**config.mk**
```make
export PLATFORM = asap7
export DESIGN_NAME = serial_adder16
export DESIGN_NICKNAME = d
export VERILOG_FILES = /design/src/rtl/serial_adder16.sv
export SDC_FILE = /design/constraint.sdc
export NUM_CORES = 1
export LEC_CHECK = 0
export BUFFER_PORTS_ARGS = -buffer_cell BUFx2_ASAP7_75t_R
export CAP_MARGIN = 40
export CELL_PAD_IN_SITES_DETAIL_PLACEMENT = 0
export CELL_PAD_IN_SITES_GLOBAL_PLACEMENT = 2
export CORE_ASPECT_RATIO = 1.75
export CORE_MARGIN = 2.5
export CORE_UTILIZATION = 37
export CORNER = TC
export CTS_CLUSTER_DIAMETER = 5
export DETAILED_ROUTE_END_ITERATION = 16
export PLACE_DENSITY = 0.9
export SKIP_LAST_GASP = 1
export SLEW_MARGIN = 20
export SYNTH_ARGS = -nofsm -noshare
export SYNTH_HDL_FRONTEND = slang
export SYNTH_SLANG_ARGS = --single-unit
```
**constraint.sdc**
```tcl
# times in ps, capacitances in fF
create_clock -name clk -period 295 [get_ports clk]
set_clock_uncertainty 5 [all_clocks]
set_input_delay 0 -clock clk [delete_from_list [all_inputs] [get_ports clk]]
set_output_delay 0 -clock clk [all_outputs]
set_load 1 [all_outputs]
```
**src/rtl/serial_adder16.sv**
```systemverilog
// Bit-serial N-bit adder: one fulladder1 cell, one bit per clock, LSB first.
// All state lives in dff cells; start/busy/done handshake.

module dff #(
   parameter int              W  = 1,
   parameter logic [W-1:0]    RV = '0
) (
   input  logic         clk,
   input  logic         rst,
   input  logic [W-1:0] d,
   output logic [W-1:0] q
);
   always_ff @(posedge clk) begin
      if (rst) q <= RV;
      else     q <= d;
   end
endmodule

module fulladder1 (
   input  logic a,
   input  logic b,
   input  logic ci,
   output logic s,
   output logic co
);
   assign s  = a ^ b ^ ci;
   assign co = (a & b) | (ci & (a ^ b));
endmodule

module serial_adder16 #(
   parameter int N  = 16,
   parameter int CW = 5
) (
   input  logic         clk,
   input  logic         rst,
   input  logic         start,
   input  logic [N-1:0] A,
   input  logic [N-1:0] B,
   input  logic         Cin,
   output logic         busy,
   output logic         done,
   output logic [N-1:0] Sum,
   output logic         Cout,
   output logic         Ofl
);
   typedef enum logic [1:0] {
      S_IDLE = 2'd0,
      S_RUN  = 2'd1,
      S_DONE = 2'd2
   } state_t;

   logic [1:0]    r_state;
   logic [N-1:0]  r_a;
   logic [N-1:0]  r_b;
   logic [N-1:0]  r_ps;
   logic [CW-1:0] r_cnt;
   logic          r_carry;
   logic [N-1:0]  r_sum;
   logic          r_cout;
   logic          r_ofl;

   logic [1:0]    w_state_d;
   logic [N-1:0]  w_a_d;
   logic [N-1:0]  w_b_d;
   logic [N-1:0]  w_ps_d;
   logic [N-1:0]  w_ps_sh;
   logic [CW-1:0] w_cnt_d;
   logic          w_carry_d;
   logic [N-1:0]  w_sum_d;
   logic          w_cout_d;
   logic          w_ofl_d;
   logic          w_s;
   logic          w_co;
   logic          w_idle;
   logic          w_run;
   logic          w_dn;
   logic          w_acc;
   logic          w_last;

   fulladder1 u_fa (
      .a  (r_a[0]),
      .b  (r_b[0]),
      .ci (r_carry),
      .s  (w_s),
      .co (w_co)
   );

   assign w_idle  = (r_state == S_IDLE);
   assign w_run   = (r_state == S_RUN);
   assign w_dn    = (r_state == S_DONE);
   assign w_acc   = start & (w_idle | w_dn);
   assign w_last  = w_run & (r_cnt == CW'(N - 1));
   assign w_ps_sh = {w_s, r_ps[N-1:1]};

   always_comb begin
      w_state_d = S_IDLE;
      unique case (r_state)
         S_IDLE:  w_state_d = w_acc  ? S_RUN  : S_IDLE;
         S_RUN:   w_state_d = w_last ? S_DONE : S_RUN;
         S_DONE:  w_state_d = w_acc  ? S_RUN  : S_IDLE;
         default: w_state_d = S_IDLE;
      endcase
   end

   always_comb begin
      w_a_d     = r_a;
      w_b_d     = r_b;
      w_carry_d = r_carry;
      w_cnt_d   = r_cnt;
      w_ps_d    = r_ps;
      if (w_acc) begin
         w_a_d     = A;
         w_b_d     = B;
         w_carry_d = Cin;
         w_cnt_d   = '0;
      end else if (w_run) begin
         w_a_d     = r_a >> 1;
         w_b_d     = r_b >> 1;
         w_carry_d = w_co;
         w_ps_d    = w_ps_sh;
         w_cnt_d   = w_last ? '0 : r_cnt + CW'(1);
      end
   end

   // On the last bit r_carry is the carry into the MSB.
   assign w_sum_d  = w_last ? w_ps_sh         : r_sum;
   assign w_cout_d = w_last ? w_co            : r_cout;
   assign w_ofl_d  = w_last ? (r_carry ^ w_co) : r_ofl;

   dff #(.W(2))  u_st  (.clk, .rst, .d(w_state_d), .q(r_state));
   dff #(.W(N))  u_a   (.clk, .rst, .d(w_a_d),     .q(r_a));
   dff #(.W(N))  u_b   (.clk, .rst, .d(w_b_d),     .q(r_b));
   dff #(.W(N))  u_ps  (.clk, .rst, .d(w_ps_d),    .q(r_ps));
   dff #(.W(CW)) u_cnt (.clk, .rst, .d(w_cnt_d),   .q(r_cnt));
   dff #(.W(1))  u_cy  (.clk, .rst, .d(w_carry_d), .q(r_carry));
   dff #(.W(N))  u_sum (.clk, .rst, .d(w_sum_d),   .q(r_sum));
   dff #(.W(1))  u_co  (.clk, .rst, .d(w_cout_d),  .q(r_cout));
   dff #(.W(1))  u_of  (.clk, .rst, .d(w_ofl_d),   .q(r_ofl));

   assign busy = w_run;
   assign done = w_dn;
   assign Sum  = r_sum;
   assign Cout = r_cout;
   assign Ofl  = r_ofl;
endmodule

```
Word level (Yosys, flattened, before mapping)
Cells that the tools add are included.
Storage, ports and cells
  register bits: 74
  bits in latches: 0
  memory bits (writable): 0
  ROM bits: 0
  bits of input ports: 36
  output and inout bits: 20
  word-level logic and storage cells: 38
  memories: 0
Operators by class
  $add $sub $neg: 1
  multiply operators: 0
  divide/modulo/power cells: 0
  magnitude comparators: 0
  equal/unequal tests: 3
  shift-type cells: 0
  multiplexer cells: 10
  bitwise operators: 10
  reduce and logical (&&, ||, !) cells: 5
Operator list (number)
  16-bit 2-to-1 mux: 4
  5-bit by 1-bit adder with 5-bit output, second input constant: 1
  5-bit by 4-bit == test with 1-bit output, second input constant: 1
  5-bit 2-to-1 mux: 1
  1-bit bitwise AND: 4
  2-bit one-hot mux with 2 select lines: 1
  2-bit OR reduction: 2
  1-bit 2-to-1 mux: 3
  1-bit bitwise XOR: 3
  2-bit by 1-bit == test with 1-bit output, second input constant: 1
  2-bit == test, second input constant: 1
  2-bit logical NOT: 1
  2-bit 2-to-1 mux: 1
  1-bit bitwise OR: 2
  2-bit AND reduction: 1
  2-bit nonzero test: 1
  1-bit inverter: 1

Logic depth before layout (Yosys ltp)
Gate-level depths: netlist of the first run.
  word-level depth: 5
  gate-level depth with buffers: 6

Modules after synthesis
A second synthesis of the first run with hierarchy kept.
Second synthesis, totals
  cell total of the unflattened synthesis: 424
  area, all modules: 53.771 um^2
Modules (own cells, without submodules)
  dff at u_a ...: instances 4, cells an instance 50, area each 7.698 um^2, seq. area each 4.666 um^2
  serial_adder16: instances 1, cells an instance 186, area each 17.496 um^2, seq. area each 0.000 um^2
  dff at u_cnt: instances 1, cells an instance 16, area each 2.493 um^2, seq. area each 1.458 um^2
  dff at u_co ...: instances 3, cells an instance 4, area each 0.539 um^2, seq. area each 0.292 um^2
  dff at u_st: instances 1, cells an instance 7, area each 1.021 um^2, seq. area each 0.583 um^2
  fulladder1: instances 1, cells an instance 3, area each 0.350 um^2, seq. area each 0.000 um^2

Least setup slack after synthesis of the first run
OpenSTA, ideal clock, no wires.
  path kind: register to register
  start point: register u_cnt.q[1]
  end point: register u_sum.q[10]
  library setup time: 20.1 ps
  arrival: 217.1 ps
  data required time: 269.9 ps
  setup slack: 52.8 ps
  stages on the path, launching flop included: 5
  buffers on the path: 1
  period minus slack after synthesis: 242.2 ps
  cell sequence: DFFHQNx1 NOR3x1 AND5x1 BUFx2 OA211x2
Between the ends
  longest elaborated chain between the ends: 2
Ends and longest elaborated chain
  start: declaration: line 11  | output logic [W-1:0] q
  start signal: assignment: line 14  | if (rst) q <= RV;
  start signal: assignment: line 15  | else q <= d;
  5-bit by 4-bit == test with 1-bit output: line 92  | assign w_last = w_run & (r_cnt == CW'(N - 1));
  1-bit bitwise AND: line 92
  end signal: assignment: line 14
  end signal: assignment: line 15
  end: declaration: line 11
No other way between the ends.
A chain may end at the register's enable or synchronous reset.

Worst setup path after layout of the first run
  start point: register u_st.q[0]
  end point: register u_sum.q[12]
Between the ends
  longest elaborated chain between the ends: 2
Ends and longest elaborated chain
  start: declaration: line 11
  start signal: assignment: line 14
  start signal: assignment: line 15
  2-bit by 1-bit == test with 1-bit output: line 89  | assign w_run = (r_state == S_RUN);
  1-bit bitwise AND: line 92
No other way between the ends.

==> impl_metrics.env, run 1 <==
export IMPL_status="completed"
export IMPL_cp_required_ps=340
export IMPL_wl_per_cell_um=1.723
export IMPL_synth_avg_cell_area_um2=0.1267
export IMPL_layout_nets=564
export IMPL_critical_path_max_fanout=19
export IMPL_critPathKind="reg2reg"
export IMPL_dp_final_hpwl_um=767.1
export IMPL_initial_core_util_pct=37.99
export IMPL_leakage_nw=54.29
export IMPL_gr_usage_m2_pct=9.314
export IMPL_cap_violations=0
export IMPL_coreArea_um2=131.5
export IMPL_cts_htree_levels=3
export IMPL_grt_busiest_layer="M3"
export IMPL_drt_total_wl_mm=1.106
export IMPL_synth_top_cell_area_share_pct=42.63
export IMPL_dieArea_um2=280.7
export IMPL_grt_max_degree=44
export IMPL_cts_sinks=73
export IMPL_finalHoldViolCount=0
export IMPL_syn_cell_area_um2=49.94
export IMPL_nFillCells=721
export IMPL_gp_congestion=0.5218
export IMPL_min_delay_path_depth=5
export IMPL_multi_input_area_um2=22.03
export IMPL_async_flop_share_pct=0
export IMPL_io_buffers=55
export IMPL_grt_pass1_wl_mm=1.793
export IMPL_cp_arrival_ps=311
export IMPL_ys_ff_latch=73
export IMPL_hold_worst_slack_ps=2.790
export IMPL_first_iter_violations=94
export IMPL_ios=56
export IMPL_overflow=0
export IMPL_ff2ff_path_depth=3
export IMPL_drtPass1Iterations=4
export IMPL_area_growth_pct=27.24
export IMPL_setup_viol=0
export IMPL_antenna_left=0
export IMPL_ff_latch_area_um2=21.32
export IMPL_die_h_um=20.37
export IMPL_clock_fmax_ghz=3.760
export IMPL_root_buffer="BUFx4"
export IMPL_netlist_instances=394
export IMPL_gr_usage_all_layers_pct=4.808
export IMPL_diodes=0
export IMPL_cts_tree="built"
export IMPL_synth_cell_type_count=24
export IMPL_num_rows=56
export IMPL_synth_yosys_warnings=1
export IMPL_via_per_inst=6.234
export IMPL_slew_headroom_pct=61.54
export IMPL_syn_nets=431
export IMPL_grt_pass1_vias=3935
export IMPL_drc=0
export IMPL_ir_worst_vdd_uv=2387
export IMPL_cts_buffer_depth=2
export IMPL_drive_gt1_share_pct=47.74
export IMPL_min_period_over_period_pct=90.16
export IMPL_crit_path_start_kind="flip-flop"
export IMPL_ys_flop_type="DFFHQNx1"
export IMPL_powerDensity_nw_per_um2=9785
export IMPL_final_cell_mix="BUFx2 (151), INVx1 (75), DFFHQNx1 (71)"
export IMPL_hold_class="in2reg"
export IMPL_cts_resized_gates=0
export IMPL_slew_viol_final=0
export IMPL_finalSetupTns_ps=0
export IMPL_clk_latency_ps=63
export IMPL_rsz0062_at_grt="no"
export IMPL_use_m4_pct=1.680
export IMPL_layout_commonest_cell="BUFx2"
export IMPL_fin_crit_ps=266.0
export IMPL_yosysSeqAreaShare_pct=42.63
export IMPL_numCtsBuffers=9
export IMPL_cp_end_kind="flip-flop"
export IMPL_clk_pin_slew_ps=22
export IMPL_yosys_area_top_type="DFFHQNx1"
export IMPL_grt_m3_usage_pct=10.12
export IMPL_die_x_um=13.78
export IMPL_synthTopCellsByArea="DFFHQNx1 (43%), OA211x2 (9.1%), AO32x1 (7.2%)"
export IMPL_via_count=4002
export IMPL_tightest_slew_ps=123.1
## flip-flops by register name, summed over array words and instances, names as in the netlist, 2 cells and up
signal   count
u_sum.q     16
u_b.q       16
u_st.q       2
u_a.q       16
u_ps.q      15
u_cnt.q      5
## through the flow
| stage | utilization [%] | total power [mW] | cell area, um^2 | instances | setup slack (ps) |
|---|---|---|---|---|---|
| after floorplan | - | 0.4245 | 49.94 | 394 | 52.78 |
| after global placement | 42.14 | 0.4382 | 55.39 | 535 | 28.43 |
| after detailed placement | 42.14 | 0.4396 | 55.39 | 535 | 26.15 |
| after CTS | 47.89 | 0.6212 | 62.96 | 634 | 28.29 |
| after global routing | 48.34 | 0.6405 | 63.54 | 642 | 17.31 |
| final | 48.34 | 0.6218 | 63.54 | 642 | 29.02 |
## final timing paths
| check | from | endpoint | slack (ps) |
|---|---|---|---|
| max | u_st.q[0]$_SDFF_PP0_ | u_sum.q[12]$_SDFFE_PP0P_ | 29 |
| min | A[4] | u_a.q[4]$_SDFFE_PP0P_ | 3 |
| max reg2reg | u_st.q[0]$_SDFF_PP0_ | u_sum.q[12]$_SDFFE_PP0P_ | 29 |
| min reg2reg | u_b.q[1]$_SDFFE_PP0P_ | u_b.q[1]$_SDFFE_PP0P_ | 69 |
## routing by layer
layer,wire [um],up-vias,part of all wire (%)
M1,-,1658,-
M2,402,2132,36
M5,66,0,6.0
M6,0,0,0
M4,71,38,6.4
M3,566,174,51
M7,0,-,0
## report_power, final
group | leakage [nW] | internal, mW | switching [mW]
logic | 36.3 | 0.0699 | 0.0551
clock network | 1.55 | 0.0771 | 0.0940
registers | 16.4 | 0.318 | 0.00811
## timing repair
action | CTS | global route
setup buffers | 0 | 0
endpoints found under the hold margin | 33 | 8
hold buffers | 85 | 8
## cells by family after synthesis
group	after synthesis	synth area share, %
AO/OA/AOI/OAI	123	28.35
buffers and inverters	118	13.26
AND/OR/NAND/NOR	78	15.04
flip-flops	73	42.63
XOR/XNOR	1	0.3212
adder cells (fa/ha/maj)	1	0.4088
## cells in the mapped netlist, types with 2 or more instances
cell      instances
OR5x1            19
BUFx2            36
AO21x1           34
BUFx3             2
AND2x2           24
DFFHQNx1         73
OA21x2            5
NAND2x1           2
AOI211x1          9
BUFx6f            3
INVx1            76
OR4x1             2
OA211x2          39
AO31x2            3
OR3x1            22
AO32x1           31
AND3x1            6
OAI21x1           2
## final cells by class
cell class                 count  share of cell area (%)
clock buffer                  14                   2.157
multi-input combinational    203                   34.67
timing repair buffer         163                   19.14
sequential                    73                   33.55
tap                          112                   5.140
inverter                      77                   5.346
## worst max-delay path: stages (launching register included)
cell	delay, ps
DFFHQNx2	87
INVx2	23
AND5x1	89
OA211x2	46
No activity file was read; power rests on OpenSTA's default activity.
==> run 2: changes to the inputs <==
--- a/config.mk
+++ b/config.mk
@@ -7,7 +7,7 @@
 export LEC_CHECK = 0
 export BUFFER_PORTS_ARGS = -buffer_cell BUFx2_ASAP7_75t_R
 export CAP_MARGIN = 40
-export CELL_PAD_IN_SITES_DETAIL_PLACEMENT = 0
+export CELL_PAD_IN_SITES_DETAIL_PLACEMENT = 1
 export CELL_PAD_IN_SITES_GLOBAL_PLACEMENT = 2
 export CORE_ASPECT_RATIO = 1.75
 export CORE_MARGIN = 2.5
==> run 2 against run 1 <==
- routed wire length increased by 6.3%
- worst hold slack hardly changed
- via count is 0.17% higher
==> impl_metrics.env, run 2 (synthesis results as in run 1) <==
export IMPL_numCtsBuffers=9
export IMPL_min_to="u_b.q[12]$_SDFFE_PP0P_"
export IMPL_critPathKind="reg2reg"
export IMPL_coreArea_um2=131.5
export IMPL_gp_congestion=0.5218
export IMPL_layout_nets=558
export IMPL_root_buffer="BUFx4"
export IMPL_grt_pass1_vias=4029
export IMPL_cp_end_kind="flip-flop"
export IMPL_clk_pin_slew_ps=21
export IMPL_clock_fmax_ghz=3.768
export IMPL_cts_resized_gates=0
export IMPL_ff2ff_path_depth=3
export IMPL_powerDensity_nw_per_um2=9850
export IMPL_via_per_inst=6.294
export IMPL_cp_required_ps=340
export IMPL_dieArea_um2=280.7
export IMPL_die_x_um=13.78
export IMPL_cts_htree_levels=3
export IMPL_final_cell_mix="BUFx2 (147), INVx1 (75), DFFHQNx1 (71)"
export IMPL_leakage_nw=53.91
export IMPL_via_count=4009
export IMPL_crit_path_start_kind="flip-flop"
export IMPL_cap_violations=0
export IMPL_fin_crit_ps=265.4
export IMPL_grt_max_degree=44
export IMPL_grt_pass1_wl_mm=1.865
export IMPL_path_delay_family="simple AND/OR/NAND/NOR gates"
export IMPL_finalSetupTns_ps=0
export IMPL_drive_gt1_share_pct=47.24
export IMPL_hp_start="B[12]"
export IMPL_rr_endpoint="u_sum.q[9]$_SDFFE_PP0P_"
export IMPL_slew_viol_final=0
export IMPL_hold_worst_slack_ps=2.792
export IMPL_diodes=0
export IMPL_critical_path_max_fanout=19
export IMPL_largestRegisters="u_a.q: 16 flops, u_b.q: 16 flops, u_sum.q: 16 flops"
export IMPL_ff2ff_setup_slack_ps=30
export IMPL_gr_usage_all_layers_pct=5.053
export IMPL_path_buf_inv=1
export IMPL_drt_total_wl_mm=1.176
export IMPL_drtPass1Iterations=3
export IMPL_initial_core_util_pct=37.99
export IMPL_first_iter_violations=115
export IMPL_cts_sinks=73
export IMPL_tightest_slew_ps=122.1
export IMPL_clk_latency_ps=62
export IMPL_fin_cells=637
export IMPL_ios=56
export IMPL_status="completed"
export IMPL_dpl_cell_count=535
export IMPL_cp_arrival_ps=310
export IMPL_min_delay_path_depth=5
export IMPL_crit_slowest_cell="AND5x1"
export IMPL_cts_tree="built"
export IMPL_antenna_left=0
export IMPL_path_cells="INVx2 -> AND5x1 -> OA211x2"
export IMPL_dp_final_hpwl_um=802.3
export IMPL_drc=0
export IMPL_wl_per_cell_um=1.846
export IMPL_layout_commonest_cell="BUFx2"
export IMPL_ir_worst_vdd_uv=2384
export IMPL_area_growth_pct=26.42
export IMPL_cts_buffer_depth=2
export IMPL_setup_viol=0
export IMPL_num_rows=56
export IMPL_io_buffers=55
export IMPL_min_period_over_period_pct=89.96
export IMPL_reg2reg_from="u_st.q[0]$_SDFF_PP0_"
export IMPL_critPathMaxStageDelay_ps=89
export IMPL_finalHoldViolCount=0
export IMPL_die_h_um=20.37
export IMPL_slew_headroom_pct=61.86
export IMPL_hold_class="in2reg"
export IMPL_rsz0062_at_grt="no"
export IMPL_overflow=0
## run 2: routing by layer
metal	wire length (um)	vias up	GRT usage, %
M6	0	0	0
M5	54	0	2.105
M2	412	2157	8.993
M4	82	40	1.638
M3	626	165	11.56
M1	-	1647	-
M7	0	-	0
## run 2: how the worst max path moves through the flow
stage / start / end / slack (ps) / depth (start not counted)
floorplan: u_cnt.q[1]$_SDFFE_PP0P_ / u_sum.q[10]$_SDFFE_PP0P_ / 53 / 4
global placement: u_st.q[0]$_SDFF_PP0_ / u_sum.q[0]$_SDFFE_PP0P_ / 28 / 3
detailed placement: u_st.q[0]$_SDFF_PP0_ / u_sum.q[0]$_SDFFE_PP0P_ / 23 / 3
CTS: u_st.q[0]$_SDFF_PP0_ / u_sum.q[10]$_SDFFE_PP0P_ / 28 / 3
global route: u_st.q[0]$_SDFF_PP0_ / u_sum.q[3]$_SDFFE_PP0P_ / 18 / 3
finish: u_st.q[0]$_SDFF_PP0_ / u_sum.q[9]$_SDFFE_PP0P_ / 30 / 3
## run 2: repair_timing
item                      in CTS  in global routing
hold buffers                  87                  0
setup buffers                  0                  0
hold endpoints to repair      33                  0
## run 2: through the flow
step	setup WS, ps	power, mW	utilization, %	instance area (um^2)
floorplan	52.78	0.4245	-	49.94
global placement	28.43	0.4382	42.14	55.39
detailed placement	23.11	0.4404	42.14	55.39
CTS	27.65	0.6242	48.03	63.13
global route	18.07	0.6403	48.03	63.13
finish	29.61	0.6219	48.03	63.13
## run 2: cell type report
class,count,area [um^2]
multi-input combinational,203,22.03
timing repair buffer,157,11.72
clock buffer,15,1.400
tap,112,3.266
sequential,73,21.32
inverter,77,3.397
fill,939,68.32
## run 2: power breakdown
| group | internal (mW) | switching [mW] |
|---|---|---|
| Combinational | 0.0689 | 0.0562 |
| Clock | 0.0775 | 0.0934 |
| Sequential | 0.318 | 0.00820 |
## run 2: tightest hold or removal path: cells and delay by family
kind	cells	cell delay (ps)
compound gates	1	18
simple gates	1	18
buf+inv	3	48
==> run 3: changes to the inputs <==
--- a/config.mk
+++ b/config.mk
@@ -11,11 +11,11 @@
 export CELL_PAD_IN_SITES_GLOBAL_PLACEMENT = 2
 export CORE_ASPECT_RATIO = 1.75
 export CORE_MARGIN = 2.5
-export CORE_UTILIZATION = 37
+export CORE_UTILIZATION = 34
 export CORNER = TC
 export CTS_CLUSTER_DIAMETER = 5
 export DETAILED_ROUTE_END_ITERATION = 16
-export PLACE_DENSITY = 0.9
+export PLACE_DENSITY = 0.87
 export SKIP_LAST_GASP = 1
 export SLEW_MARGIN = 20
 export SYNTH_ARGS = -nofsm -noshare
==> constraint.sdc (replaced) <==
# times in ps, capacitances in fF
create_clock -name clk -period 220 [get_ports clk]
set_clock_uncertainty 5 [all_clocks]
set_input_delay 0 -clock clk [delete_from_list [all_inputs] [get_ports clk]]
set_output_delay 0 -clock clk [all_outputs]
set_load 1 [all_outputs]
==> run 3 against run 2 <==
- the flow now finishes with violations (negative setup slack)
- global-route usage rose by 0.38 points
- sequential power grew 34%
- setup slack got worse by 39 ps
- largest power group unchanged
==> impl_metrics.env, run 3 (synthesis results as in run 1) <==
export IMPL_min_delay_path_depth=6
export IMPL_hp_start="B[2]"
export IMPL_p_int_uw=717.8
export IMPL_die_x_um=14.16
export IMPL_slew_headroom_pct=71.39
export IMPL_powerDensity_nw_per_um2=13710
export IMPL_drive_gt1_share_pct=51.51
export IMPL_drc=0
export IMPL_p_switching_uw=237.5
export IMPL_gp_congestion=0.5135
export IMPL_root_buffer="BUFx4"
export IMPL_critPathKind="reg2reg"
export IMPL_min_period_over_period_pct=104.3
export IMPL_drt_total_wl_mm=1.365
export IMPL_ir_worst_vdd_uv=4264
export IMPL_hold_worst_slack_ps=2.135
export IMPL_area_growth_pct=39.59
export IMPL_dieArea_um2=297.8
export IMPL_slew_viol_final=0
export IMPL_power_frac_clock_pct=33.3
export IMPL_layout_commonest_cell="BUFx2"
export IMPL_grt_max_degree=36
export IMPL_diodes=0
export IMPL_p_total_uw=955.4
export IMPL_cts_buffer_depth=2
export IMPL_fin_cells=679
export IMPL_crit_path_start_kind="flip-flop"
export IMPL_finalHoldViolCount=0
export IMPL_fin_util_pct=49.07
export IMPL_die_h_um=21.03
export IMPL_path_cells="OR4x1 -> BUFx6f -> OR5x1 -> OA211x2"
export IMPL_io_buffers=55
export IMPL_leakage_nw=64.66
export IMPL_ios=56
export IMPL_placed_area_um2=57.47
export IMPL_initial_core_util_pct=35.15
export IMPL_clk_latency_ps=63
export IMPL_first_iter_violations=66
export IMPL_crit_slowest_cell="DFFHQNx1"
export IMPL_status="finished, violations left"
export IMPL_wl_per_cell_um=2.010
export IMPL_antenna_left=0
export IMPL_grt_pass1_wl_mm=2.078
export IMPL_ff2ff_setup_slack_ps=-10
export IMPL_rr_endpoint="u_co.q$_SDFFE_PP0P_"
export IMPL_swShare_pct=24.86
export IMPL_clock_fmax_ghz=4.356
export IMPL_violations="negative setup slack"
export IMPL_layout_nets=595
export IMPL_final_cell_mix="BUFx2 (147), INVx1 (72), DFFHQNx1 (71)"
export IMPL_overflow=0
export IMPL_clk_pin_slew_ps=24
export IMPL_reg2reg_from="u_cnt.q[0]$_SDFFE_PP0P_"
export IMPL_via_count=4360
export IMPL_fin_crit_ps=229.6
export IMPL_dp_final_hpwl_um=860.5
export IMPL_gr_usage_all_layers_pct=5.431
export IMPL_cap_violations=0
export IMPL_rsz0062_at_grt="yes"
export IMPL_setup_viol=21
export IMPL_cts_htree_levels=3
export IMPL_stdcell_area_um2=69.71
export IMPL_combPwrFrac_pct=21.1
export IMPL_layout_setup_ws_ps=-9.554
export IMPL_numCtsBuffers=9
export IMPL_num_rows=58
export IMPL_hold_class="in2reg"
export IMPL_min_to="u_b.q[2]$_SDFFE_PP0P_"
export IMPL_critical_path_max_fanout=21
export IMPL_ff2ff_path_depth=4
export IMPL_cp_end_kind="flip-flop"
export IMPL_coreArea_um2=142.1
export IMPL_largestRegisters="u_a.q: 16 flops, u_b.q: 16 flops, u_sum.q: 16 flops"
export IMPL_p_seq_share_pct=45.6
export IMPL_finalSetupTns_ps=-127.9
export IMPL_cts_tree="built"
export IMPL_cp_arrival_ps=284
export IMPL_place_ws_ps=-10.32
export IMPL_drtPass1Iterations=3
export IMPL_cp_required_ps=274
export IMPL_critPathMaxStageDelay_ps=60
export IMPL_via_per_inst=6.421
export IMPL_tightest_slew_ps=91.54
export IMPL_grt_pass1_vias=4284
export IMPL_dpl_cell_count=554
export IMPL_cts_sinks=73
-- run 3: changes by cell type in the layout (fill, tap and decap cells not counted), sizes merged --
| cell | delta |
|---|---|
| AND2 | +1 |
| AND5 | +2 |
| BUF | +33 |
| INV | +2 |
-- run 3: worst max-delay path by stage --
| stage | from | to | slack, ps | cells past startpoint |
|---|---|---|---|---|
| 2_1_floorplan | u_cnt.q[0]$_SDFFE_PP0P_ | u_sum.q[0]$_SDFFE_PP0P_ | -15 | 5 |
| 3_3_place_gp | u_b.q[0]$_SDFFE_PP0P_ | u_sum.q[15]$_SDFFE_PP0P_ | -7 | 5 |
| 3_5_place_dp | u_b.q[0]$_SDFFE_PP0P_ | u_sum.q[15]$_SDFFE_PP0P_ | -10 | 5 |
| 4_1_cts | u_cnt.q[0]$_SDFFE_PP0P_ | u_sum.q[2]$_SDFFE_PP0P_ | -8 | 4 |
| 5_1_grt | u_st.q[1]$_SDFF_PP0_ | done | -17 | 4 |
| 6_report | u_cnt.q[0]$_SDFFE_PP0P_ | u_co.q$_SDFFE_PP0P_ | -10 | 4 |
-- run 3: cell type report --
cell class / count / area (um^2)
Clock buffer: 14 / 1.997
Clock inverter: 2 / 0.1458
Fill cell: 1005 / 72.36
Inverter: 77 / 3.470
Multi-Input combinational cell: 206 / 22.88
Sequential cell: 73 / 21.32
Tap cell: 116 / 3.383
Timing Repair Buffer: 191 / 16.52
-- run 3: critical path: cells and delay by family, from the launching register on --
kind            cells  cell delay (ps)
simple gates        2               93
flops               1               60
compound gates      1               37
buf+inv             1               27
-- run 3: per-layer routing --
layer	global-route usage [%]	wire (um)
M6	0	0
M4	1.642	83
M5	2.082	56
M7	0	0
M2	9.717	450
M3	12.61	776
-- run 3: power by group through the flow --
stage               Clock (mW)  Sequential (mW)  Combinational, mW
floorplan                    0            0.450              0.120
global placement             0            0.451              0.146
detailed placement           0            0.452              0.149
CTS                      0.321            0.436              0.183
global route             0.333            0.437              0.210
finish                   0.318            0.436              0.201
-- run 3: what timing repair did --
| item | 4_1_cts | 5_1_grt |
|---|---|---|
| hold buffers | 91 | 1 |
| gates cloned | 1 | 6 |
| setup buffers | 9 | 2 |
| pin swaps | 6 | 2 |
| endpoints found under the hold margin | 33 | 2 |
| setup endpoints to repair | 21 | 70 |
| gates resized for setup | 13 | 26 |
